`src/rtl/odd_parity_pkg.sv`:
```
// Shared types and helpers for the odd-parity serial receive path.
package odd_parity_pkg;

  typedef enum logic [1:0] {
    IDLE,
    DATA,
    PAR,
    OUT
  } rx_state_t;

  localparam int DATA_W_DEFAULT = 16;

  // High when data plus parity bit hold an odd number of ones
  function automatic logic odd_parity_ok(
    input logic [DATA_W_DEFAULT-1:0] data,
    input logic                      par
  );
    return ^{data, par};
  endfunction

endpackage

```
`src/rtl/odd_parity_frame_rx_if.sv`:
```
// Serial input and word output bundle of the odd-parity frame receiver.
interface odd_parity_frame_rx_if #(
  parameter int DATA_W   = 16,
  parameter int ERRCNT_W = 8
);

  logic                bit_valid;
  logic                ser_in;
  logic                sof;
  logic [DATA_W-1:0]   data_out;
  logic                par_bit;
  logic                parity_err;
  logic                out_valid;
  logic                out_ready;
  logic                frame_abort;
  logic                overrun;
  logic [ERRCNT_W-1:0] err_count;

  modport master (
    input  bit_valid,
    input  ser_in,
    input  sof,
    input  out_ready,
    output data_out,
    output par_bit,
    output parity_err,
    output out_valid,
    output frame_abort,
    output overrun,
    output err_count
  );

  modport slave (
    output bit_valid,
    output ser_in,
    output sof,
    output out_ready,
    input  data_out,
    input  par_bit,
    input  parity_err,
    input  out_valid,
    input  frame_abort,
    input  overrun,
    input  err_count
  );

endinterface

```
`src/rtl/sat_counter.sv`:
```
// Up-counter that sticks at all-ones instead of wrapping.
module sat_counter #(
  parameter int W = 8
) (
  input  logic         clk,
  input  logic         rst,
  input  logic         inc_i,
  output logic [W-1:0] count_o
);

  logic [W-1:0] count_q;
  logic [W-1:0] count_d;

  always_comb begin
    count_d = count_q;
    if (inc_i && (count_q != '1)) begin
      count_d = count_q + W'(1);
    end
  end

  always_ff @(posedge clk or posedge rst) begin
    if (rst) begin
      count_q <= '0;
    end else begin
      count_q <= count_d;
    end
  end

  assign count_o = count_q;

endmodule

```
`src/rtl/odd_parity_frame_rx.sv`:
```
// LSB-first serial frame receiver with incremental odd-parity check,
// valid/ready word output, abort/overrun pulses and an error counter.
module odd_parity_frame_rx
  import odd_parity_pkg::*;
#(
  parameter int DATA_W   = DATA_W_DEFAULT,
  parameter int ERRCNT_W = 8
) (
  input logic                   clk,
  input logic                   rst,
  odd_parity_frame_rx_if.master bus
);

  localparam int CW = $clog2(DATA_W + 1);

  rx_state_t         state_q;
  logic [CW-1:0]     cnt_q;
  logic [DATA_W-1:0] sh_q;
  logic [DATA_W-1:0] data_q;
  logic              x_q;
  logic              par_q;
  logic              perr_q;
  logic              valid_q;
  logic              abort_q;
  logic              ovr_q;

  logic              hs;
  logic              start;
  logic              in_frame;
  logic              restart;
  logic [DATA_W-1:0] bit0;
  logic [ERRCNT_W-1:0] errcnt;

  assign hs       = valid_q & bus.out_ready;
  assign start    = bus.bit_valid & bus.sof;
  assign in_frame = (state_q == DATA) || (state_q == PAR);
  // A sof while a word is still held is an overrun, not a restart
  assign restart  = start & ((state_q != OUT) | hs);
  assign bit0     = DATA_W'(bus.ser_in);

  always_ff @(posedge clk or posedge rst) begin
    if (rst) begin
      state_q <= IDLE;
      cnt_q   <= '0;
      sh_q    <= '0;
      data_q  <= '0;
      x_q     <= 1'b0;
      par_q   <= 1'b0;
      perr_q  <= 1'b0;
      valid_q <= 1'b0;
      abort_q <= 1'b0;
      ovr_q   <= 1'b0;
    end else begin
      abort_q <= 1'b0;
      ovr_q   <= 1'b0;
      if (hs) begin
        valid_q <= 1'b0;
      end
      if (restart) begin
        sh_q    <= bit0;
        x_q     <= bus.ser_in;
        cnt_q   <= CW'(1);
        state_q <= DATA;
        abort_q <= in_frame;
      end else begin
        unique case (state_q)
          DATA: begin
            if (bus.bit_valid) begin
              sh_q  <= sh_q | (bit0 << cnt_q);
              x_q   <= x_q ^ bus.ser_in;
              cnt_q <= cnt_q + CW'(1);
              if (cnt_q == CW'(DATA_W - 1)) begin
                state_q <= PAR;
              end
            end
          end
          PAR: begin
            if (bus.bit_valid) begin
              data_q  <= sh_q;
              par_q   <= bus.ser_in;
              perr_q  <= ~(x_q ^ bus.ser_in);
              valid_q <= 1'b1;
              state_q <= OUT;
            end
          end
          OUT: begin
            if (hs) begin
              state_q <= IDLE;
            end else if (start) begin
              ovr_q <= 1'b1;
            end
          end
          default: ;
        endcase
      end
    end
  end

  sat_counter #(
    .W(ERRCNT_W)
  ) u_errcnt (
    .clk    (clk),
    .rst    (rst),
    .inc_i  (hs & perr_q),
    .count_o(errcnt)
  );

  assign bus.data_out    = data_q;
  assign bus.par_bit     = par_q;
  assign bus.parity_err  = perr_q;
  assign bus.out_valid   = valid_q;
  assign bus.frame_abort = abort_q;
  assign bus.overrun     = ovr_q;
  assign bus.err_count   = errcnt;

endmodule
```
`src/flat_wrapper.sv`:
```
// flat-port wrapper written by rule: the top's interface ports become plain ports
module odd_parity_frame_rx_flat import odd_parity_pkg::*;
#(
  parameter int DATA_W   = DATA_W_DEFAULT,
  parameter int ERRCNT_W = 8
)
  (clk, rst, bus_bit_valid, bus_ser_in, bus_sof, bus_out_ready, bus_data_out, bus_par_bit, bus_parity_err, bus_out_valid, bus_frame_abort, bus_overrun, bus_err_count);
  odd_parity_frame_rx_if #(.DATA_W(DATA_W), .ERRCNT_W(ERRCNT_W)) bus_i ();
  input logic clk;
  input logic rst;
  input wire logic [$bits(bus_i.bit_valid)-1:0] bus_bit_valid;
  input wire logic [$bits(bus_i.ser_in)-1:0] bus_ser_in;
  input wire logic [$bits(bus_i.sof)-1:0] bus_sof;
  input wire logic [$bits(bus_i.out_ready)-1:0] bus_out_ready;
  output wire logic [$bits(bus_i.data_out)-1:0] bus_data_out;
  output wire logic [$bits(bus_i.par_bit)-1:0] bus_par_bit;
  output wire logic [$bits(bus_i.parity_err)-1:0] bus_parity_err;
  output wire logic [$bits(bus_i.out_valid)-1:0] bus_out_valid;
  output wire logic [$bits(bus_i.frame_abort)-1:0] bus_frame_abort;
  output wire logic [$bits(bus_i.overrun)-1:0] bus_overrun;
  output wire logic [$bits(bus_i.err_count)-1:0] bus_err_count;
  assign bus_i.bit_valid = bus_bit_valid;
  assign bus_i.ser_in = bus_ser_in;
  assign bus_i.sof = bus_sof;
  assign bus_i.out_ready = bus_out_ready;
  assign bus_data_out = bus_i.data_out;
  assign bus_par_bit = bus_i.par_bit;
  assign bus_parity_err = bus_i.parity_err;
  assign bus_out_valid = bus_i.out_valid;
  assign bus_frame_abort = bus_i.frame_abort;
  assign bus_overrun = bus_i.overrun;
  assign bus_err_count = bus_i.err_count;
  odd_parity_frame_rx #(.DATA_W(DATA_W), .ERRCNT_W(ERRCNT_W)) u_core (.clk(clk), .rst(rst), .bus(bus_i));
endmodule
```
`config.mk`:
```
export PLATFORM = asap7
export DESIGN_NAME = odd_parity_frame_rx_flat
export DESIGN_NICKNAME = d
export VERILOG_FILES = /design/src/rtl/odd_parity_pkg.sv /design/src/rtl/odd_parity_frame_rx_if.sv /design/src/rtl/sat_counter.sv /design/src/rtl/odd_parity_frame_rx.sv /design/src/flat_wrapper.sv
export SDC_FILE = /design/constraint.sdc
export NUM_CORES = 1
export LEC_CHECK = 0
export BUFFER_PORTS_ARGS = -buffer_cell BUFx2_ASAP7_75t_R
export CORE_ASPECT_RATIO = 1.25
export CORE_MARGIN = 1
export CORE_UTILIZATION = 35
export CORNER = BC
export DETAILED_ROUTE_END_ITERATION = 8
export PLACE_DENSITY = 0.65
export SETUP_SLACK_MARGIN = 30.0
export SYNTH_ARGS = -nofsm -noshare
export SYNTH_HDL_FRONTEND = slang
export SYNTH_SLANG_ARGS = --single-unit
```
`constraint.sdc`:
```
# times in ps, capacitances in fF
create_clock -name clk -period 285 [get_ports clk]
set_input_delay 14.25 -clock clk [delete_from_list [all_inputs] [get_ports clk]]
set_output_delay 14.25 -clock clk [all_outputs]
set_load 2 [all_outputs]
```
==> flow_metrics.env, run 1 <==
export IMPL_clk_path_buf_depth=2
export IMPL_ys_ff_latch=53
export IMPL_crit_type="reg2reg"
export IMPL_cts_made_buffers=5
export IMPL_antenna_left=0
export IMPL_drt_total_wl_um=636
export IMPL_grt_overflow=0
export IMPL_syn_area_per_cell_sq_um=0.152
export IMPL_max_stage_delay_ps=61
export IMPL_postSynthCellCount=250
export IMPL_hold_class="in2async"
export IMPL_die_w_um=11.3
export IMPL_min_period_over_period_pct=69.9
export IMPL_wl_per_cell_um=1.49
export IMPL_grt_max_degree=54
export IMPL_tns_ps=0
export IMPL_p_leak_uw=0.0218
export IMPL_fp_coreArea_sq_um=105
export IMPL_cts_hold_buffers=6
export IMPL_path_buf_inv=2
export IMPL_tightest_slew_ps=120
export IMPL_drv_cap=0
export IMPL_synth_cell_type_count=35
export IMPL_period_needed_ps=199
export IMPL_netSwitchingFraction_pct=40.4
export IMPL_ys_flop_type="DFFASRHQNx1"
export IMPL_max_slew_margin_pct=62.4
export IMPL_cts_sinks=53
export IMPL_outcome="finished clean"
export IMPL_p_seq_share_pct=45.4
export IMPL_hold_viol=0
export IMPL_synth_common_cells="DFFASRHQNx1 (53), INVx1 (44), NAND2x1 (28), OA21x2 (28), OR3x1 (15)"
export IMPL_yosysTopAreaCell="DFFASRHQNx1"
export IMPL_fin_util_pct=43.4
export IMPL_cp_start_kind="flip-flop"
export IMPL_synth_area_leaders="DFFASRHQNx1 (53%), OA21x2 (7.5%), NAND2x1 (6.5%)"
export IMPL_n_antenna_cell=0
export IMPL_cp_end_kind="flip-flop"
export IMPL_internal_power_uw=387
export IMPL_cp_top_family="flip-flops"
export IMPL_yosysWarnings=1
export IMPL_cts_setup_buffers=0
export IMPL_power_density_nw_per_um2=14300
export IMPL_htreeDepth=2
export IMPL_combPwrFrac_pct=32.2
export IMPL_place_congestion=0.529
export IMPL_die_area_sq_um=154
export IMPL_clk_pin_slew_ps=23
export IMPL_clock_latency_ps=45
export IMPL_fin_cells=426
export IMPL_drc=0
export IMPL_fp_dieH_um=13.6
export IMPL_worst_ep_arrival_time_ps=231
export IMPL_worstPathRequired_ps=317
export IMPL_port_buffers=34
export IMPL_totalPowerFinal_uw=650
export IMPL_drtIter0Drc=44
export IMPL_synthArstFlopShare_pct=100
export IMPL_p_clk_share_pct=22.4
export IMPL_floorplan_initialDensity_pct=36.2
export IMPL_dpl_hpwl_um=474
export IMPL_drive_gt1_share_pct=29.2
export IMPL_path_cells="INVx2 -> AND4x1 -> BUFx3 -> OA21x2"
export IMPL_synth_most_common_cell="DFFASRHQNx1"
export IMPL_crit_slowest_cell="DFFASRHQNx1"
export IMPL_cp_max_fo=37
export IMPL_first_pass_iters=2
export IMPL_nets=347
export IMPL_skew_ps=3.27
export IMPL_p_sw_uw=262
export IMPL_area_growth_pct=19.7
export IMPL_grt_pass1_vias=2300
export IMPL_max_clock_freq_ghz=5.02
export IMPL_ios=35
export IMPL_setup_viol=0
export IMPL_seq_area_frac_synth_pct=53.0
export IMPL_vdd_drop_max_mv=4.31
export IMPL_netlist_area_sq_um=37.9
export IMPL_num_rows=42
export IMPL_slew_viol_final=0
export IMPL_cts_root_buffer="BUFx4"
export IMPL_dp_cells=412
export IMPL_synth_top_area_share_pct=53.0
export IMPL_grt_pass1_wl_mm=1.04
export IMPL_vias=2419
export IMPL_routed_via_density=5.68
export IMPL_rsz0062_at_grt="no"
export IMPL_track_usage_pct=5.33
export IMPL_cts_resized=0
export IMPL_cts_tree="built"
## per-stage QoR
stage / setup slack [ps] / cell area [sq um] / hold slack, ps
2_1_floorplan: 114 / 40.2 / 19.1
3_3_place_gp: 94.8 / 44.2 / 37.7
3_5_place_dp: 92.5 / 44.2 / 38.4
4_1_cts: 89.8 / 45.4 / 2.02
5_1_grt: 80.6 / 45.4 / 1.60
6_report: 85.8 / 45.4 / 1.32
## cells by family (layout without fill, tap and decap cells)
group,Yosys count,after routing,synth area share (%)
xor gates and xnor gates,7,7,3.00
buffers and inverters,56,96,8.30
AOI/OAI and AO/OA,55,55,16.0
DFF,53,53,53.0
and+or+nand+nor,78,78,19.6
other,1,53,0.115
## state kept, by name (all words and copies together), names as in the netlist
signal / cells
u_core.bus.data_out: 16
u_core.bus.frame_abort: 1
u_core.sh_q: 16
u_core.bus.out_valid: 1
u_core.bus.par_bit: 1
u_core.bus.overrun: 1
u_core.u_errcnt.count_o: 8
u_core.bus.parity_err: 1
u_core.x_q: 1
u_core.cnt_q: 5
u_core.state_q: 2
## worst reg2reg max path: cells and delay by family, from the launching register on
kind | cells | stage delay, ps
AO/OA/AOI/OAI | 1 | 45
flip-flops | 1 | 61
buffers and inverters | 2 | 56
AND/OR/NAND/NOR | 1 | 24
## area by class of cell
cell class	instances	area [sq um]
multi-input combinational	140	14.7
sequential	53	20.1
timing repair buffer	42	3.09
inverter	46	2.04
clock inverter	3	0.262
fill	560	59.3
tie	53	2.32
clock buffer	5	0.510
tap	84	2.45
## layer usage
layer / vias up / wire length [um] / GRT usage (%)
M1: 950 / - / -
M2: 1340 / 229 / 10.9
M3: 101 / 341 / 11.4
M4: 28 / 39 / 1.52
M5: 0 / 26 / 2.13
M6: 0 / 0 / 0
M7: - / 0 / 0
## worst paths after layout
kind	slack, ps	startpoint	endpoint	depth (start not counted)
setup / recovery	86	u_core.state_q[1]	u_core.bus.data_out[3]	4
min in group clk	3	bus_ser_in	u_core.x_q	4
max in group asynchronous	256	rst	u_core.sh_q[2]	3
hold reg to reg	40	u_core.sh_q[12]	u_core.sh_q[12]	1
hold / removal	1	rst	u_core.bus.data_out[11]	3
setup reg to reg	86	u_core.state_q[1]	u_core.bus.data_out[3]	4
## power by group through the flow
| stage | Clock (uW) | Combinational [uW] | Sequential [uW] |
|---|---|---|---|
| final | 145 | 209 | 295 |
| after global routing | 156 | 220 | 298 |
| after CTS | 149 | 210 | 295 |
| after detailed placement | 0 | 207 | 301 |
| after global placement | 0 | 206 | 300 |
| after floorplan | 0 | 214 | 277 |
## layout by cell type (no fill, tap or decap), types with 5 or more instances in the layout
| master | synthesis | final |
|---|---|---|
| BUFx4 | 0 | 5 |
| NAND2x1 | 28 | 28 |
| BUFx2 | 2 | 40 |
| DFFASRHQNx1 | 53 | 53 |
| OR3x1 | 15 | 15 |
| AND4x1 | 5 | 5 |
| OR5x1 | 5 | 5 |
| OA21x2 | 28 | 28 |
| TIEHIx1 | 1 | 53 |
| AOI21x1 | 5 | 5 |
| AND2x2 | 6 | 6 |
| XNOR2x2 | 5 | 5 |
| AO21x1 | 7 | 7 |
| INVx1 | 44 | 44 |
| OAI22x1 | 7 | 7 |
No activity file was read; power rests on OpenSTA's default activity.
==> inputs of run 2 (changes only) <==
==> constraint.sdc (replaced) <==
# times in ps, capacitances in fF
create_clock -name clk -period 190 [get_ports clk]
set_input_delay 9.5 -clock clk [delete_from_list [all_inputs] [get_ports clk]]
set_output_delay 9.5 -clock clk [all_outputs]
set_load 2 [all_outputs]
==> run 2 against run 1 <==
Routed wire length rose by 2.4%. Setup slack got worse by 65 ps. Clock skew fell by 0.25 ps. Critical endpoint is now u_core.bus.data_out[8]. First-iteration DRC count rose by 14%. Critical path type unchanged. Global-route usage rose by 0.21 points. Final area rose by 6.6%. Largest power group unchanged. Sequential cell count did not move. Via count rose by 8.4%. Sequential power rose by 43%. Final cell count rose by 7.0%. Non-clock buffer count rose by 30. Hold slack got worse by 0.053 ps.
==> flow_metrics.env, run 2 (synthesis results as in run 1) <==
export IMPL_cts_root_buffer="BUFx4"
export IMPL_cp_start_kind="flip-flop"
export IMPL_totalPowerFinal_uw=1100
export IMPL_drc=0
export IMPL_floorplan_initialDensity_pct=36.2
export IMPL_min_period_over_period_pct=88.9
export IMPL_outcome="finished clean"
export IMPL_tns_ps=0
export IMPL_grt_max_degree=38
export IMPL_max_clock_freq_ghz=5.92
export IMPL_gr_usage_m2_pct=11.9
export IMPL_die_w_um=11.3
export IMPL_wl_per_cell_um=1.43
export IMPL_mostFrequentLayoutCells="DFFASRHQNx1 (53), TIEHIx1 (53), INVx1 (44), BUFx2 (44)"
export IMPL_grt_pass1_wl_mm=1.10
export IMPL_track_usage_pct=5.54
export IMPL_fp_dieH_um=13.6
export IMPL_port_buffers=34
export IMPL_n_antenna_cell=0
export IMPL_crit_type="reg2reg"
export IMPL_p_leak_uw=0.0250
export IMPL_vdd_drop_max_mv=7.29
export IMPL_antenna_left=0
export IMPL_clock_latency_ps=44
export IMPL_cp_end_kind="flip-flop"
export IMPL_power_density_nw_per_um2=22700
export IMPL_slew_viol_final=0
export IMPL_period_needed_ps=169
export IMPL_area_growth_pct=27.7
export IMPL_dpl_hpwl_um=482
export IMPL_grt_pass1_vias=2452
export IMPL_drtIter0Drc=50
export IMPL_num_rows=42
export IMPL_wl_m2_um=234
export IMPL_tightest_slew_ps=75.4
export IMPL_cp_max_fo=37
export IMPL_reg2reg_slack_ps=21
export IMPL_htreeDepth=2
export IMPL_skew_ps=3.02
export IMPL_m3_length_um=345
export IMPL_cts_made_buffers=5
export IMPL_setup_viol=0
export IMPL_max_slew_margin_pct=76.4
export IMPL_drv_cap=0
export IMPL_ios=35
export IMPL_use_m3_pct=11.6
export IMPL_nets=377
export IMPL_die_area_sq_um=154
export IMPL_grt_overflow=0
export IMPL_first_pass_iters=3
export IMPL_cts_sinks=53
export IMPL_clk_path_buf_depth=2
export IMPL_worst_ep_arrival_time_ps=200
export IMPL_top_usage_layer="M2"
export IMPL_hold_viol=0
export IMPL_place_congestion=0.530
export IMPL_wl_m4_um=44
export IMPL_cts_tree="built"
export IMPL_use_m4_pct=1.36
export IMPL_fillers=553
export IMPL_drive_gt1_share_pct=35.2
export IMPL_vias=2621
export IMPL_drt_total_wl_um=651
export IMPL_fin_hold_ws_ps=1.27
export IMPL_fp_coreArea_sq_um=105
export IMPL_worstPathRequired_ps=221
export IMPL_clk_pin_slew_ps=21
export IMPL_hold_class="in2reg"
export IMPL_routed_via_density=5.75
export IMPL_rsz0062_at_grt="yes"
export IMPL_fin_util_pct=46.3
run 2: changes by cell type in the layout (fill, tap and decap cells not counted), sizes merged:
cell	previous run	this run
BUF	47	79
INV	49	47
run 2: area by class of cell:
class	instances	area [sq um]	area share [%]
well taps	84	2.45	5.06
tie cells	53	2.32	4.79
flip-flops and latches	53	20.1	41.5
clock inverters	1	0.0875	0.181
inverters	46	2.04	4.21
multi-input cells	140	14.7	30.3
repair buffers	72	5.77	11.9
clock buffers	7	0.977	2.02
run 2: where the power goes:
| part | internal (uW) | total (uW) | switching (uW) |
|---|---|---|---|
| clock | 138 | 273 | 135 |
| combinational | 202 | 408 | 206 |
| sequential | 363 | 421 | 58.4 |
run 2: worst max-delay path, stage by stage (launching register included):
cell and delay (ps):
DFFASRHQNx1 55, INVx2 18, AND4x1 26, BUFx10 24
OA21x2 22
run 2: path summary, 6_finish.rpt:
| kind | start | end | cells after the start |
|---|---|---|---|
| hold / removal | bus_sof | u_core.state_q[0] | 4 |
| hold reg to reg | u_core.sh_q[6] | u_core.sh_q[6] | 1 |
| setup reg to reg | u_core.state_q[1] | u_core.bus.data_out[8] | 4 |
| min in group asynchronous | rst | u_core.u_errcnt.count_o[7] | 5 |
| max in group asynchronous | rst | u_core.sh_q[0] | 5 |
| setup / recovery | u_core.state_q[1] | u_core.bus.data_out[8] | 4 |
run 2: routing by layer:
layer	vias to the layer above	part of all wire [%]
M3	108	53
M5	0	4.1
M1	1010	-
M7	-	0
M6	0	0
M4	26	6.8
M2	1477	36
run 2: repair_timing:
| action | in CTS | in global routing |
|---|---|---|
| setup buffers | 12 | 7 |
| endpoints found under the setup margin | 44 | 43 |
| resized for setup | 3 | 0 |
| pin swaps | 8 | 11 |
| endpoints found under the hold margin | 60 | 0 |
| hold buffers | 10 | 0 |
run 2: metrics by stage:
step	worst slack, ps	std cells	cell area (sq um)
finish	21.0	456	48.4
global route	20.5	456	48.4
floorplan	26.5	302	40.5
global placement	18.9	419	44.9
detailed placement	18.5	419	44.9
CTS	25.7	449	47.8
==> inputs of run 3 (changes only) <==
--- a/config.mk
+++ b/config.mk
@@ -15,4 +15,6 @@
 export SETUP_SLACK_MARGIN = 30.0
 export SYNTH_ARGS = -nofsm -noshare
 export SYNTH_HDL_FRONTEND = slang
+export SYNTH_HIERARCHICAL = 1
+export SYNTH_MINIMUM_KEEP_SIZE = 0
 export SYNTH_SLANG_ARGS = --single-unit
==> run 3 against run 2 <==
Non-clock buffer count decreased by 4. Total power decreased by 25%. Hold slack improved by 2.8 ps. Sequential cell count unchanged. Critical path type unchanged. Highest routed layer unchanged.
==> flow_metrics.env, run 3 <==
export IMPL_yosysWarnings=34
export IMPL_p_clk_share_pct=33.0
export IMPL_worst_ep_arrival_time_ps=196
export IMPL_drtIter0Drc=55
export IMPL_clk_pin_slew_ps=21
export IMPL_wl_per_cell_um=1.49
export IMPL_tns_ps=0
export IMPL_cp_end_kind="flip-flop"
export IMPL_synth_cell_type_count=38
export IMPL_num_rows=42
export IMPL_fp_coreArea_sq_um=105
export IMPL_vias=2630
export IMPL_dpl_hpwl_um=487
export IMPL_ios=35
export IMPL_crit_slowest_cell="DFFASRHQNx1"
export IMPL_port_buffers=34
export IMPL_path_cells="INVx1 -> AND5x1 -> OA211x2 -> AO32x1"
export IMPL_max_clock_freq_ghz=6.07
export IMPL_area_growth_pct=28.2
export IMPL_fin_cells=454
export IMPL_seq_area_frac_synth_pct=52.6
export IMPL_n_antenna_cell=0
export IMPL_hold_viol=0
export IMPL_p_sw_uw=266
export IMPL_reg2reg_slack_ps=25
export IMPL_clock_latency_ps=44
export IMPL_rsz0062_at_grt="yes"
export IMPL_synth_common_cells="DFFASRHQNx1 (53), INVx1 (44), NAND2x1 (27), OA21x2 (22), OR3x1 (14)"
export IMPL_netlist_area_sq_um=38.2
export IMPL_dp_cells=420
export IMPL_min_period_over_period_pct=86.8
export IMPL_rr_endpoint="u_core/sh_q[5]"
export IMPL_max_slew_margin_pct=68.9
export IMPL_hold_class="in2async"
export IMPL_cp_start_kind="flip-flop"
export IMPL_drive_gt1_share_pct=35.7
export IMPL_skew_ps=3.05
export IMPL_synth_area_leaders="DFFASRHQNx1 (53%), NAND2x1 (6.2%), OA21x2 (5.9%)"
export IMPL_htreeDepth=2
export IMPL_outcome="finished clean"
export IMPL_yosysTopAreaCell="DFFASRHQNx1"
export IMPL_tightest_slew_ps=99.5
export IMPL_cts_sinks=53
export IMPL_worstPathRequired_ps=221
export IMPL_synthArstFlopShare_pct=100
export IMPL_routed_via_density=5.79
export IMPL_fin_hold_ws_ps=4.10
export IMPL_period_needed_ps=165
export IMPL_cts_made_buffers=5
export IMPL_reg2reg_depth=4
export IMPL_grt_pass1_wl_mm=1.13
export IMPL_die_w_um=11.3
export IMPL_vdd_drop_max_mv=5.92
export IMPL_synth_most_common_cell="DFFASRHQNx1"
export IMPL_fp_dieH_um=13.7
export IMPL_cp_max_fo=5
export IMPL_cts_root_buffer="BUFx4"
export IMPL_slew_viol_final=0
export IMPL_first_pass_iters=4
export IMPL_cts_tree="built"
export IMPL_cp_top_family="flip-flops"
export IMPL_ys_flop_type="DFFASRHQNx1"
export IMPL_fillers=558
export IMPL_internal_power_uw=556
export IMPL_ys_ff_latch=53
export IMPL_floorplan_initialDensity_pct=36.3
export IMPL_track_usage_pct=5.79
export IMPL_nets=375
export IMPL_place_congestion=0.534
export IMPL_die_area_sq_um=155
export IMPL_synth_top_area_share_pct=52.6
export IMPL_clk_path_buf_depth=2
export IMPL_max_stage_delay_ps=54
export IMPL_antenna_left=0
export IMPL_drv_cap=0
export IMPL_r2r_start="u_core/state_q[0]"
export IMPL_syn_area_per_cell_sq_um=0.150
export IMPL_p_leak_uw=0.0278
export IMPL_combPwrFrac_pct=25.4
export IMPL_netSwitchingFraction_pct=32.4
export IMPL_grt_max_degree=46
export IMPL_postSynthCellCount=255
export IMPL_grt_pass1_vias=2490
export IMPL_drt_total_wl_um=677
export IMPL_path_buf_inv=1
export IMPL_setup_viol=0
export IMPL_mostFrequentLayoutCells="DFFASRHQNx1 (53), TIEHIx1 (53), BUFx2 (45)"
export IMPL_drc=0
export IMPL_crit_type="reg2reg"
export IMPL_p_seq_share_pct=41.6
export IMPL_power_density_nw_per_um2=16800
export IMPL_grt_overflow=0
[run 3: worst min-delay path, delay by kind of cell]
kind / cells / cell delay, ps
buffers and inverters: 5 / 62
[run 3: cell families (layout without fill, tap and decap cells)]
family / after synthesis / in the layout / synth area share [%]
DFF: 53 / 53 / 52.6
AOI/OAI and AO/OA: 57 / 57 / 16.7
other: 2 / 53 / 0.229
and+or+nand+nor: 82 / 82 / 20.3
xor gates and xnor gates: 5 / 5 / 2.14
buffers and inverters: 56 / 120 / 8.02
[run 3: how the worst max path moves through the flow]
| stage | depth (start not counted) | end | startpoint | slack, ps |
|---|---|---|---|---|
| global placement | 4 | u_core/sh_q[6] | u_core/state_q[0] | 18 |
| detailed placement | 4 | u_core/sh_q[6] | u_core/state_q[0] | 16 |
| global route | 4 | u_core/sh_q[5] | u_core/state_q[0] | 23 |
| finish | 4 | u_core/sh_q[5] | u_core/state_q[0] | 25 |
| CTS | 6 | u_core/sh_q[5] | u_core/state_q[1] | 27 |
| floorplan | 4 | u_core/state_q[0] | u_core/cnt_q[1] | 27 |
[run 3: power groups by stage]
stage	Sequential [uW]	Clock, uW	Combinational [uW]
after global placement	357	0	174
final	343	271	209
after floorplan	354	0	153
after CTS	342	275	207
after detailed placement	358	0	175
after global routing	345	287	219
[run 3: per-layer routing]
metal	vias to the layer above	track usage [%]	routed length [um]
M7	-	0	0
M6	0	0	0
M5	0	2.40	32
M4	37	1.46	41
M3	108	12.5	362
M2	1471	11.8	241
M1	1014	-	-
[run 3: cell type report]
| cell class | instances | area, sq um | area share, % |
|---|---|---|---|
| Clock buffer | 8 | 1.05 | 2.14 |
| Timing Repair Buffer | 68 | 5.77 | 11.8 |
| Inverter | 44 | 1.97 | 4.02 |
| Tie cell | 53 | 2.32 | 4.74 |
| Multi-Input combinational cell | 144 | 15.3 | 31.2 |
| Tap cell | 84 | 2.45 | 5.00 |
| Sequential cell | 53 | 20.1 | 41.0 |
[run 3: what timing repair did]
item,in CTS,in global routing
gates resized for setup,11,8
setup buffers,13,0
hold endpoints to repair,38,0
gates cloned,3,0
hold buffers,10,0
setup endpoints to repair,39,43
pin swaps,8,6
[run 3: per-stage QoR]
stage	cell area (sq um)	util [%]	power [uW]	worst slack, ps
5_1_grt	48.9	46.5	850	22.9
3_3_place_gp	45.1	42.8	531	17.8
4_1_cts	48.6	46.2	824	27.1
6_report	48.9	46.5	823	25.2
3_5_place_dp	45.1	42.8	532	15.9
2_1_floorplan	40.5	-	507	26.8
